`src/rtl/chad_coproc.sv`:
```
// rtl/chad_coproc.sv - iterative unsigned multiply/divide coprocessor for the chad core
module chad_coproc #(
  parameter int WIDTH = 18
) (
  input  logic             clk,
  input  logic             resetq,
  input  logic             go,
  input  logic [10:0]      sel,
  input  logic [WIDTH-1:0] a,
  input  logic [WIDTH-1:0] b,
  input  logic [WIDTH-1:0] c,
  output logic [WIDTH-1:0] y,
  output logic             busy
);

  localparam int CW = $clog2(WIDTH + 1);

  typedef enum logic [1:0] {IDLE, RUN, DONE} state_t;
  typedef enum logic [1:0] {Y_LO, Y_HI, Y_STAT} ysel_t;

  state_t           state, state_nx;
  ysel_t            ysel;
  logic [WIDTH-1:0] lo, hi, opnd;
  logic             ovf, is_div;
  logic [CW-1:0]    cnt;

  logic [2:0]       op;
  logic             start_mul, start_div, div_ovf;
  logic [WIDTH:0]   mul_sum, div_sh;
  logic [WIDTH-1:0] div_diff;
  logic             div_ge;
  logic             unused_sel;

  assign op         = sel[2:0];
  assign unused_sel = ^sel[10:3];
  assign start_mul  = (state == IDLE) && go && (op == 3'd1);
  assign start_div  = (state == IDLE) && go && (op == 3'd2);
  // The quotient only fits in WIDTH bits when the high dividend word is below the divisor.
  assign div_ovf    = (c >= a);

  // hi carries one extra bit while summing; the shifted-out carry becomes the new hi MSB.
  assign mul_sum  = {1'b0, hi} + (lo[0] ? {1'b0, opnd} : {(WIDTH+1){1'b0}});
  // Partial remainder after the left shift can exceed WIDTH bits, so compare at WIDTH+1.
  assign div_sh   = {hi, lo[WIDTH-1]};
  assign div_ge   = (div_sh >= {1'b0, opnd});
  assign div_diff = div_sh[WIDTH-1:0] - opnd;

  // State register.
  always_ff @(posedge clk or negedge resetq) begin
    if (!resetq) state <= IDLE;
    else         state <= state_nx;
  end

  // Next-state and stall decode; busy rises in the go cycle itself so the core holds at once.
  always_comb begin
    state_nx = state;
    busy     = 1'b0;
    case (state)
      IDLE: begin
        busy = start_mul | start_div;
        if (start_mul || (start_div && !div_ovf)) state_nx = RUN;
        else if (start_div)                       state_nx = DONE;
      end
      RUN: begin
        busy = 1'b1;
        if (cnt == CW'(1)) state_nx = DONE;
      end
      DONE:    state_nx = IDLE;
      default: state_nx = IDLE;
    endcase
  end

  // Operand capture, one shift-add or restoring-divide step per RUN cycle, and result select.
  always_ff @(posedge clk or negedge resetq) begin
    if (!resetq) begin
      lo     <= '0;
      hi     <= '0;
      opnd   <= '0;
      ovf    <= 1'b0;
      is_div <= 1'b0;
      cnt    <= '0;
      ysel   <= Y_LO;
    end else begin
      case (state)
        IDLE: begin
          if (start_mul) begin
            opnd   <= a;
            hi     <= '0;
            lo     <= b;
            ovf    <= 1'b0;
            is_div <= 1'b0;
            cnt    <= CW'(WIDTH);
            ysel   <= Y_LO;
          end else if (start_div) begin
            opnd   <= a;
            is_div <= 1'b1;
            cnt    <= CW'(WIDTH);
            ysel   <= Y_LO;
            if (div_ovf) begin
              lo  <= '1;
              hi  <= '1;
              ovf <= 1'b1;
            end else begin
              hi  <= c;
              lo  <= b;
              ovf <= 1'b0;
            end
          end else if (go) begin
            case (op)
              3'd4:    ysel <= Y_LO;
              3'd5:    ysel <= Y_HI;
              3'd6:    ysel <= Y_STAT;
              default: ysel <= ysel;
            endcase
          end
        end
        RUN: begin
          cnt <= cnt - CW'(1);
          if (is_div) begin
            if (div_ge) begin
              hi <= div_diff;
              lo <= {lo[WIDTH-2:0], 1'b1};
            end else begin
              hi <= div_sh[WIDTH-1:0];
              lo <= {lo[WIDTH-2:0], 1'b0};
            end
          end else begin
            hi <= mul_sum[WIDTH:1];
            lo <= {mul_sum[0], lo[WIDTH-1:1]};
          end
        end
        default: ;
      endcase
    end
  end

  // Result mux onto the core's cop input.
  always_comb begin
    y = lo;
    case (ysel)
      Y_LO:    y = lo;
      Y_HI:    y = hi;
      Y_STAT:  y = {{(WIDTH-2){1'b0}}, (state == RUN), ovf};
      default: y = lo;
    endcase
  end

endmodule

```
`config.mk`:
```
export PLATFORM = asap7
export DESIGN_NAME = chad_coproc
export DESIGN_NICKNAME = d
export VERILOG_FILES = /design/src/rtl/chad_coproc.sv
export SDC_FILE = /design/constraint.sdc
export NUM_CORES = 1
export LEC_CHECK = 0
export ABC_AREA = 1
export BUFFER_PORTS_ARGS = -buffer_cell BUFx2_ASAP7_75t_R
export CORE_MARGIN = 2
export CORE_UTILIZATION = 40
export CORNER = TC
export DETAILED_ROUTE_END_ITERATION = 8
export PLACE_DENSITY = 0.64
export SYNTH_ARGS = -nofsm -noshare
export SYNTH_HDL_FRONTEND = slang
export SYNTH_SLANG_ARGS = --single-unit
```
`constraint.sdc`:
```
# times in ps, capacitances in fF
create_clock -name clk -period 430 [get_ports clk]
set_clock_uncertainty 15 [all_clocks]
set_input_delay 86 -clock clk [delete_from_list [all_inputs] [get_ports clk]]
set_output_delay 86 -clock clk [all_outputs]
set_load 0.5 [all_outputs]
```
==> results of run 1 <==
[Yosys cell counts, drive strengths merged (12+ instances only)]
master,count,share of area
OA21,25,0.023
XOR2,29,0.042
AO22,25,0.029
INV,154,0.061
AND3,12,0.0094
NAND2,115,0.092
OR3,38,0.030
AO21,87,0.068
BUF,48,0.035
OR2,12,0.0094
DFFASRHQN,65,0.22
AOI21,75,0.078
AND2,34,0.027
XNOR2,24,0.034
OAI21,91,0.095
NOR2,109,0.087
[worst max-delay path, stage by stage (launching register included)]
cell	delay (ps)
DFFASRHQNx1	74
BUFx6f	37
OR3x1	46
NAND2x1	34
NOR2x1	33
INVx1	17
NOR2x1	16
INVx1	19
NOR2x1	18
AOI21x1	15
NAND2x1	12
AOI21x1	19
OAI21x1	15
NAND2x1	14
[registers in the layout (all words and copies together), names as in the netlist]
name,cells
cnt,5
is_div,1
ysel,2
lo,18
opnd,18
hi,18
ovf,1
state,2
[cells in the final DEF, fill, tap and decap left out, types with 2 or more instances in the layout]
cell / n
INVx2: 4
OR3x1: 37
BUFx4: 9
NOR3x1: 5
XNOR2x2: 23
AO221x1: 2
NOR2x1: 105
OR2x2: 12
AO22x1: 25
NAND3x1: 4
AND3x1: 12
XOR2x2: 29
AND2x2: 34
BUFx2: 78
NOR2x2: 4
BUFx3: 25
AND4x1: 4
AOI21x1: 75
DFFASRHQNx1: 65
AOI211x1: 2
MAJx2: 9
INVx1: 148
NAND2x2: 5
AOI22x1: 11
NAND2x1: 110
OA21x2: 25
OA211x2: 8
BUFx6f: 3
INVx3: 6
AO21x1: 87
TIEHIx1: 65
OAI21x1: 91
[logic make-up (layout without fill, tap and decap cells)]
family,count (synthesis),count (layout)
other,1,65
AOI/OAI and AO/OA,327,327
DFF,65,65
xor gates and xnor gates,53,53
buffers and inverters,202,276
and+or+nand+nor,334,334
adders and majority gates,10,10
[metrics by stage]
stage / util / cell area (µm²) / hold WS [ps] / instances / setup WS (ps)
finish: 0.4539 / 124.3 / 22.21 / 1252 / 16.62
floorplan: - / 114.8 / 44.77 / 1056 / 52.41
CTS: 0.4539 / 124.3 / 23.45 / 1252 / 22.51
detailed placement: 0.4480 / 122.7 / 46.73 / 1236 / 19.92
global route: 0.4539 / 124.3 / 22.87 / 1252 / 2.597
global placement: 0.4480 / 122.7 / 46.94 / 1236 / 22.18
[cell type report]
type,count,area [µm²],area share
repair buffers,106,8.311,0.06685
tie cells,65,2.843,0.02287
well taps,122,3.558,0.02861
inverters,154,6.853,0.05512
clock buffers,10,1.094,0.008796
multi-input cells,724,76.52,0.6155
flip-flops and latches,65,24.64,0.1982
clock inverters,6,0.5103,0.004105
[routing by layer]
metal | global-route usage | part of all wire
M6 | 0 | 0
M7 | 0 | 0
M3 | 0.1630 | 0.51
M4 | 0.02001 | 0.090
M5 | 0.01417 | 0.022
M2 | 0.1773 | 0.38
[worst max-delay path by stage]
| stage | end | slack (ps) | cells after the start |
|---|---|---|---|
| 6_report | hi[16] | 17 | 13 |
| 5_1_grt | hi[16] | 3 | 13 |
| 4_1_cts | hi[16] | 23 | 13 |
| 3_5_place_dp | hi[16] | 20 | 13 |
| 3_3_place_gp | hi[16] | 22 | 13 |
| 2_1_floorplan | hi[9] | 52 | 12 |
==> flow_metrics.tcl, run 1 <==
set metrics [dict create \
    drive_gt1_frac 0.2460 \
    critical_path_required_ps 462 \
    ff2ff_path_depth 13 \
    wl_per_cell_um 2.208 \
    grt_pass1_vias 8030 \
    grt_max_degree 41 \
    rsz0062_at_grt "no" \
    htree_levels 3 \
    start_kind "register" \
    vias 8821 \
    row_count 61 \
    r2r-end "hi[16]" \
    cp.arrival_ps 445 \
    timing.fmax_ghz 2.419 \
    start_util 0.4089 \
    ant_nets 0 \
    clock_latency_ps 66 \
    ys_seq_area_frac 0.2200 \
    clockBufferDepth 2 \
    synth_area_um2 112.0 \
    wl_m4_um 248 \
    finalHoldViolations 0 \
    grt_pass1_wl_um 4303 \
    fin_nets 1194 \
    wl_m3_um 1401 \
    timing.final.crit_share 0.9613 \
    yosys_warnings 1 \
    chipHeight_um 20.73 \
    max_slew_margin 0.5263 \
    synth_cells 992 \
    startpoint "lo[0]" \
    min_path_type "primary input to async pin" \
    synthFlopType "DFFASRHQNx1" \
    r2r_slack_ps 17 \
    cts_buffers 9 \
    synth_cell_type_count 37 \
    synth_compound_area_frac 0.3225 \
    fillers 1487 \
    cts_sinks 65 \
    drv_slew 0 \
    synth.avg_cell_area_um2 0.1129 \
    setup-tns-final_ps 0 \
    setup_viol 0 \
    grt.total_usage 0.07748 \
    period_minus_slack_ps 413.4 \
    ys_ff_latch 65 \
    max_cap_violations 0 \
    dp_hpwl_um 2216 \
    place_congestion 0.6062 \
    reg2reg_from "lo[0]" \
    core-area_um2 273.9 \
    io_pins 87 \
    die_x_um 20.73 \
    synthArstFlopShare 1.000 \
    critPathCaptureType "register" \
    cts_resized 0 \
    routed_via_density 7.046 \
    tightest_slew_ps 151.6 \
    clk_pin_slew_ps 25 \
    synth_xor_area_frac 0.07601 \
    cts_tree "built" \
    die_area_um2 429.9 \
    diodes 0 \
    first_iter_violations 156 \
    synthAdderAreaFrac 0.01236 \
    status "finished clean" \
    drc_errors 0 \
    critPathKind "register to register" \
    cts-root-buf "BUFx4" \
    synth_comb_area_leader "compound AO/OA/AOI/OAI gates" \
    wl_m2_um 1053 \
    synth-simple-area-share 0.2722 \
    ctsHoldBuffers 0 \
    wirelength_um 2765 \
    crit_fanout 23 \
    syn_to_final_growth_pct 10.99 \
    grt-ovfl-total 0 \
    dr.pass1.iters 3 \
    postCtsSetupBuffers 0 \
    io_buffers 78 \
]
Power of run 1 is not shown: default switching activity piles up to over one toggle a cycle in this logic, so the estimate is an artifact.
==> run 2, diff against run 1 <==
--- a/config.mk
+++ b/config.mk
@@ -7,11 +7,13 @@
 export LEC_CHECK = 0
 export ABC_AREA = 1
 export BUFFER_PORTS_ARGS = -buffer_cell BUFx2_ASAP7_75t_R
+export CELL_PAD_IN_SITES_DETAIL_PLACEMENT = 0
+export CELL_PAD_IN_SITES_GLOBAL_PLACEMENT = 1
 export CORE_MARGIN = 2
 export CORE_UTILIZATION = 40
 export CORNER = TC
 export DETAILED_ROUTE_END_ITERATION = 8
-export PLACE_DENSITY = 0.64
+export PLACE_DENSITY = 0.77
 export SYNTH_ARGS = -nofsm -noshare
 export SYNTH_HDL_FRONTEND = slang
 export SYNTH_SLANG_ARGS = --single-unit
==> run 2 against run 1 <==
- critical path depth did not move
- hold slack got worse by 9.7 ps
- highest routed layer unchanged
- largest cell class unchanged
- register-to-register slack improved by 2 ps
- final area rose by 0.26%
- sequential share of layout area fell by 0.051 points
==> flow_metrics.tcl, run 2 (synthesis gave the netlist of run 1 again) <==
set metrics [dict create \
    status "finished clean" \
    clock_latency_ps 66 \
    rsz0062_at_grt "no" \
    ant_nets 0 \
    timing.fmax_ghz 2.432 \
    timing.final.crit_share 0.9563 \
    max_cap_violations 0 \
    row_count 61 \
    chipHeight_um 20.73 \
    vias 8911 \
    htree_levels 3 \
    r2r_slack_ps 19 \
    critPathKind "register to register" \
    cp.arrival_ps 443 \
    cts_tree "built" \
    start_kind "register" \
    place_congestion 0.5839 \
    dp_hpwl_um 2249 \
    grt_pass1_wl_um 4340 \
    drive_gt1_frac 0.2467 \
    finalHoldViolations 0 \
    die_x_um 20.73 \
    path_buf_inv 3 \
    critPathTopFamily "simple AND/OR/NAND/NOR gates" \
    core-area_um2 273.9 \
    grt_max_degree 61 \
    dp_slack_ps 14.45 \
    path_cells "BUFx3 > OR3x1 > NAND2x1 > NOR2x1 > INVx1 > NOR2x1 > INVx1 > NOR2x1 > AOI21x1 > NAND2x1 > AOI21x1 > OAI21x1 > NAND2x1" \
    slowest_delay_ps 75 \
    critical_path_required_ps 462 \
    period_minus_slack_ps 411.2 \
    dr.pass1.iters 3 \
    setup_slack_ps 18.80 \
    cts_resized 0 \
    setup-tns-final_ps 0 \
    wirelength_um 2820 \
    tightest_slew_ps 147.6 \
    reg_top3 "hi: 18 flops, lo: 18 flops, opnd: 18 flops" \
    cts_buffers 9 \
    drc_errors 0 \
    postCtsSetupBuffers 0 \
    critPathCaptureType "register" \
    routed_via_density 7.112 \
    max_slew_margin 0.5387 \
    grt_pass1_vias 7957 \
    final_cell_mix "INVx1 (148), NAND2x1 (110), NOR2x1 (105), OAI21x1 (91), AO21x1 (87)" \
    cts_sinks 65 \
    reg2reg_from "lo[0]" \
    start_util 0.4089 \
    crit_fanout 14 \
    io_pins 87 \
    wl_per_cell_um 2.251 \
    setup_viol 0 \
    min_path_type "primary input to async pin" \
    syn_to_final_growth_pct 11.27 \
    fin_nets 1195 \
    die_area_um2 429.9 \
    whs_ps 12.55 \
    stdcell_area_um2 124.6 \
    diodes 0 \
    clk_pin_slew_ps 27 \
    place_area_um2 122.9 \
    first_iter_violations 188 \
    clockBufferDepth 2 \
    fillers 1519 \
    grt.total_usage 0.07904 \
    slowest_stage "DFFASRHQNx1" \
    grt-ovfl-total 0 \
    ctsHoldBuffers 0 \
    ff2ff_path_depth 13 \
    drv_slew 0 \
    r2r-end "hi[16]" \
    layout_commonest_cell "INVx1" \
    cts-root-buf "BUFx4" \
    io_buffers 78 \
]
==> run 2: cell count changes in the layout (fill, tap and decap cells not counted) <==
| cell | change |
|---|---|
| BUFx6f | +1 |
| INVx3 | -1 |
| CKINVDCx5p33 | +1 |
| INVx5 | +1 |
| BUFx8 | -1 |
==> run 2: how the worst max path moves through the flow <==
stage	start	cells after the start	to	slack, ps
after floorplan	hi[0]	12	hi[9]	52
after global placement	lo[0]	13	hi[16]	18
after detailed placement	lo[0]	13	hi[16]	14
after CTS	lo[0]	13	hi[16]	17
after global routing	lo[0]	13	hi[16]	2
final	lo[0]	13	hi[16]	19
==> run 2: worst reg2reg max path: stages (launching register included) <==
cell and delay [ps]:
DFFASRHQNx1 75, BUFx3 39, OR3x1 47, NAND2x1 35, NOR2x1 35, INVx1 18
NOR2x1 16, INVx1 20, NOR2x1 18, AOI21x1 15, NAND2x1 12, AOI21x1 18
OAI21x1 15, NAND2x1 15
==> run 2: metrics by stage <==
stage	utilization	instances
after global routing	0.4550	1253
after detailed placement	0.4485	1237
after CTS	0.4550	1253
after floorplan	-	1056
final	0.4550	1253
after global placement	0.4485	1237
==> run 2: layout make-up <==
cell class / instances / area, µm² / area share
sequential: 65 / 24.64 / 0.1977
clock buffer: 9 / 0.9185 / 0.007369
clock inverter: 7 / 0.8602 / 0.006901
timing repair buffer: 107 / 8.456 / 0.06784
multi-input combinational: 724 / 76.52 / 0.6139
tap: 122 / 3.558 / 0.02854
inverter: 154 / 6.853 / 0.05498
tie: 65 / 2.843 / 0.02281
==> run 2: metal layers <==
layer	vias to the layer above	GRT usage	wire (µm)
M1	3431	-	-
M2	4967	0.1849	1133
M3	456	0.1612	1385
M4	57	0.02046	230
M5	0	0.01676	70
M6	0	0	0
M7	-	0	0
Power of run 2 is left out for the same reason.
==> run 3, diff against run 2 <==
--- a/config.mk
+++ b/config.mk
@@ -5,7 +5,6 @@
 export SDC_FILE = /design/constraint.sdc
 export NUM_CORES = 1
 export LEC_CHECK = 0
-export ABC_AREA = 1
 export BUFFER_PORTS_ARGS = -buffer_cell BUFx2_ASAP7_75t_R
 export CELL_PAD_IN_SITES_DETAIL_PLACEMENT = 0
 export CELL_PAD_IN_SITES_GLOBAL_PLACEMENT = 1
@@ -13,7 +12,7 @@
 export CORE_UTILIZATION = 40
 export CORNER = TC
 export DETAILED_ROUTE_END_ITERATION = 8
-export PLACE_DENSITY = 0.77
+export PLACE_DENSITY = 0.76
 export SYNTH_ARGS = -nofsm -noshare
 export SYNTH_HDL_FRONTEND = slang
 export SYNTH_SLANG_ARGS = --single-unit
==> run 3 against run 2 <==
- non-clock buffer count up 49
- global-route usage up 0.61 points
- setup slack worse by 6.9 ps
- wire length up 4.6%
- register-to-register slack worse by 7 ps
- critical path depth down 2
- hold slack better by 15 ps
- sequential share of layout area up 0.91 points
- critical path type unchanged
- critical endpoint is now hi[14]
- largest cell class unchanged
==> flow_metrics.tcl, run 3 <==
set metrics [dict create \
    status "finished clean" \
    core-area_um2 255.5 \
    critPathKind "register to register" \
    ant_nets 0 \
    drc_errors 0 \
    period_minus_slack_ps 418.1 \
    synth_area_um2 104.0 \
    synthFlopType "DFFASRHQNx1" \
    htree_levels 3 \
    dp_slack_ps 6.869 \
    critPathCaptureType "register" \
    synth_top_area_cell "DFFASRHQNx1" \
    ff2ff_path_depth 11 \
    io_buffers 78 \
    rsz0062_at_grt "no" \
    p_leak_nw 87.67 \
    irDropWorstVdd_mv 4.921 \
    syn_to_final_growth_pct 14.58 \
    drv_slew 0 \
    grt.total_usage 0.08516 \
    cp.arrival_ps 463 \
    min-delay-start "a[16]" \
    place_area_um2 116.5 \
    start_util 0.4071 \
    die_area_um2 405.0 \
    cts-root-buf "BUFx4" \
    ys_seq_area_frac 0.2369 \
    final_cell_mix "INVx1 (86), AO21x1 (85), BUFx2 (78), AND2x2 (73), BUFx3 (73)" \
    drive_gt1_frac 0.4236 \
    place_congestion 0.5748 \
    dp_hpwl_um 2277 \
    max_slew_margin 0.4322 \
    finalPower_mw 2.423 \
    wirelength_um 2950 \
    timing.final.crit_share 0.9723 \
    setup-tns-final_ps 0 \
    vias 8691 \
    clock_latency_ps 66 \
    fin_nets 1065 \
    ys_ff_latch 65 \
    setup_slack_ps 11.92 \
    clk_pin_slew_ps 26 \
    reg_top3 "hi: 18 flops, lo: 18 flops, opnd: 18 flops" \
    timing.fmax_ghz 2.392 \
    r2r_slack_ps 12 \
    min_to "opnd[16]" \
    diodes 0 \
    synth_cell_type_count 47 \
    post-route-util 0.4664 \
    setup_viol 0 \
    synth_top_area_frac 0.2369 \
    first_iter_violations 250 \
    yosysMostFrequentCell "INVx1" \
    cts_sinks 65 \
    grt_pass1_wl_um 4382 \
    grt_pass1_vias 7671 \
    max_cap_violations 0 \
    io_pins 87 \
    grt-ovfl-total 0 \
    row_count 59 \
    yosys_warnings 1 \
    synth_area_leaders "DFFASRHQNx1 (24%), XNOR2x2 (9.3%), AO21x1 (7.1%)" \
    routed_via_density 7.767 \
    min_path_cells 2 \
    pwr_density_cell_nw_per_um2 20330 \
    min_path_type "primary input to register" \
    cts_tree "built" \
    dr.pass1.iters 4 \
    chipHeight_um 20.12 \
    layout_commonest_cell "INVx1" \
    finalHoldViolations 0 \
    synth.avg_cell_area_um2 0.1250 \
    ctsHoldBuffers 0 \
    die_x_um 20.12 \
    synth_commonest_cells "INVx1 (87), AO21x1 (85), AND2x2 (73), DFFASRHQNx1 (65), XNOR2x2 (60)" \
    reg2reg_from "opnd[0]" \
    synthArstFlopShare 1.000 \
    critical_path_required_ps 475 \
    grt_max_degree 46 \
    clockBufferDepth 2 \
    fillers 1437 \
    seqCellArea_um2 24.64 \
    start_kind "register" \
    wl_per_cell_um 2.636 \
    crit_fanout 3 \
    synth_cells 832 \
    multi_input_area_um2 69.66 \
    stdcell_area_um2 119.2 \
    r2r-end "hi[14]" \
    tightest_slew_ps 181.7 \
    cts_buffers 9 \
]
[run 3: cell type report]
class / count / share of cell area
multi-input cells: 611 / 0.5846
flip-flops and latches: 65 / 0.2068
repair buffers: 156 / 0.1072
inverters: 88 / 0.03255
well taps: 118 / 0.02888
tie cells: 65 / 0.02386
clock buffers: 10 / 0.009421
clock inverters: 6 / 0.006729
[run 3: cell families after synthesis]
group / synth area share
AOI/OAI and AO/OA: 0.3245
xor gates and xnor gates: 0.1147
adders and majority gates: 0.02467
buffers and inverters: 0.09281
DFF: 0.2369
other: 0.0004206
and+or+nand+nor: 0.2059
[run 3: power by group]
group | switching, mW | internal (mW)
logic | 0.900 | 0.981
registers | 0.106 | 0.297
clock network | 0.0826 | 0.0558
total | 1.09 | 1.33
[run 3: worst max-delay path: stages (launching register included)]
cell and delay (ps):
DFFASRHQNx1 64, INVx1 16, AND2x2 26, FAx1 28, MAJx2 37, OA211x2 35
OR3x1 40, AOI21x1 28, OA21x2 30, XNOR2x2 34, OR3x1 28, AO221x1 30
[run 3: what timing repair did]
action                                  4_1_cts  5_1_grt
setup buffers                                 3        5
gates resized for setup                       0        2
endpoints found under the setup margin        5        6
pin swaps                                     0        0
[run 3: routing by layer]
metal | track usage | vias up | wire (µm)
M1 | - | 3177 | -
M2 | 0.2033 | 4915 | 1154
M3 | 0.1709 | 544 | 1416
M4 | 0.02102 | 55 | 309
M5 | 0.01738 | 0 | 69
M6 | 0 | 0 | 0
M7 | 0 | - | 0
[run 3: per-stage QoR]
step                      hold WS (ps)  instances
after floorplan                  48.62        896
after global placement           52.56       1095
after detailed placement         51.57       1095
after CTS                        24.84       1114
after global routing             24.96       1119
final                            27.08       1119
[run 3: how the worst max path moves through the flow]
stage / start / end / depth (start not counted)
3_3_place_gp: c[17] / lo[0] / 11
4_1_cts: state[1] / busy / 5
3_5_place_dp: c[16] / lo[11] / 10
2_1_floorplan: opnd[0] / hi[14] / 12
6_report: opnd[0] / hi[14] / 11
5_1_grt: opnd[0] / hi[14] / 11
Power figures use the tool's default switching activity.
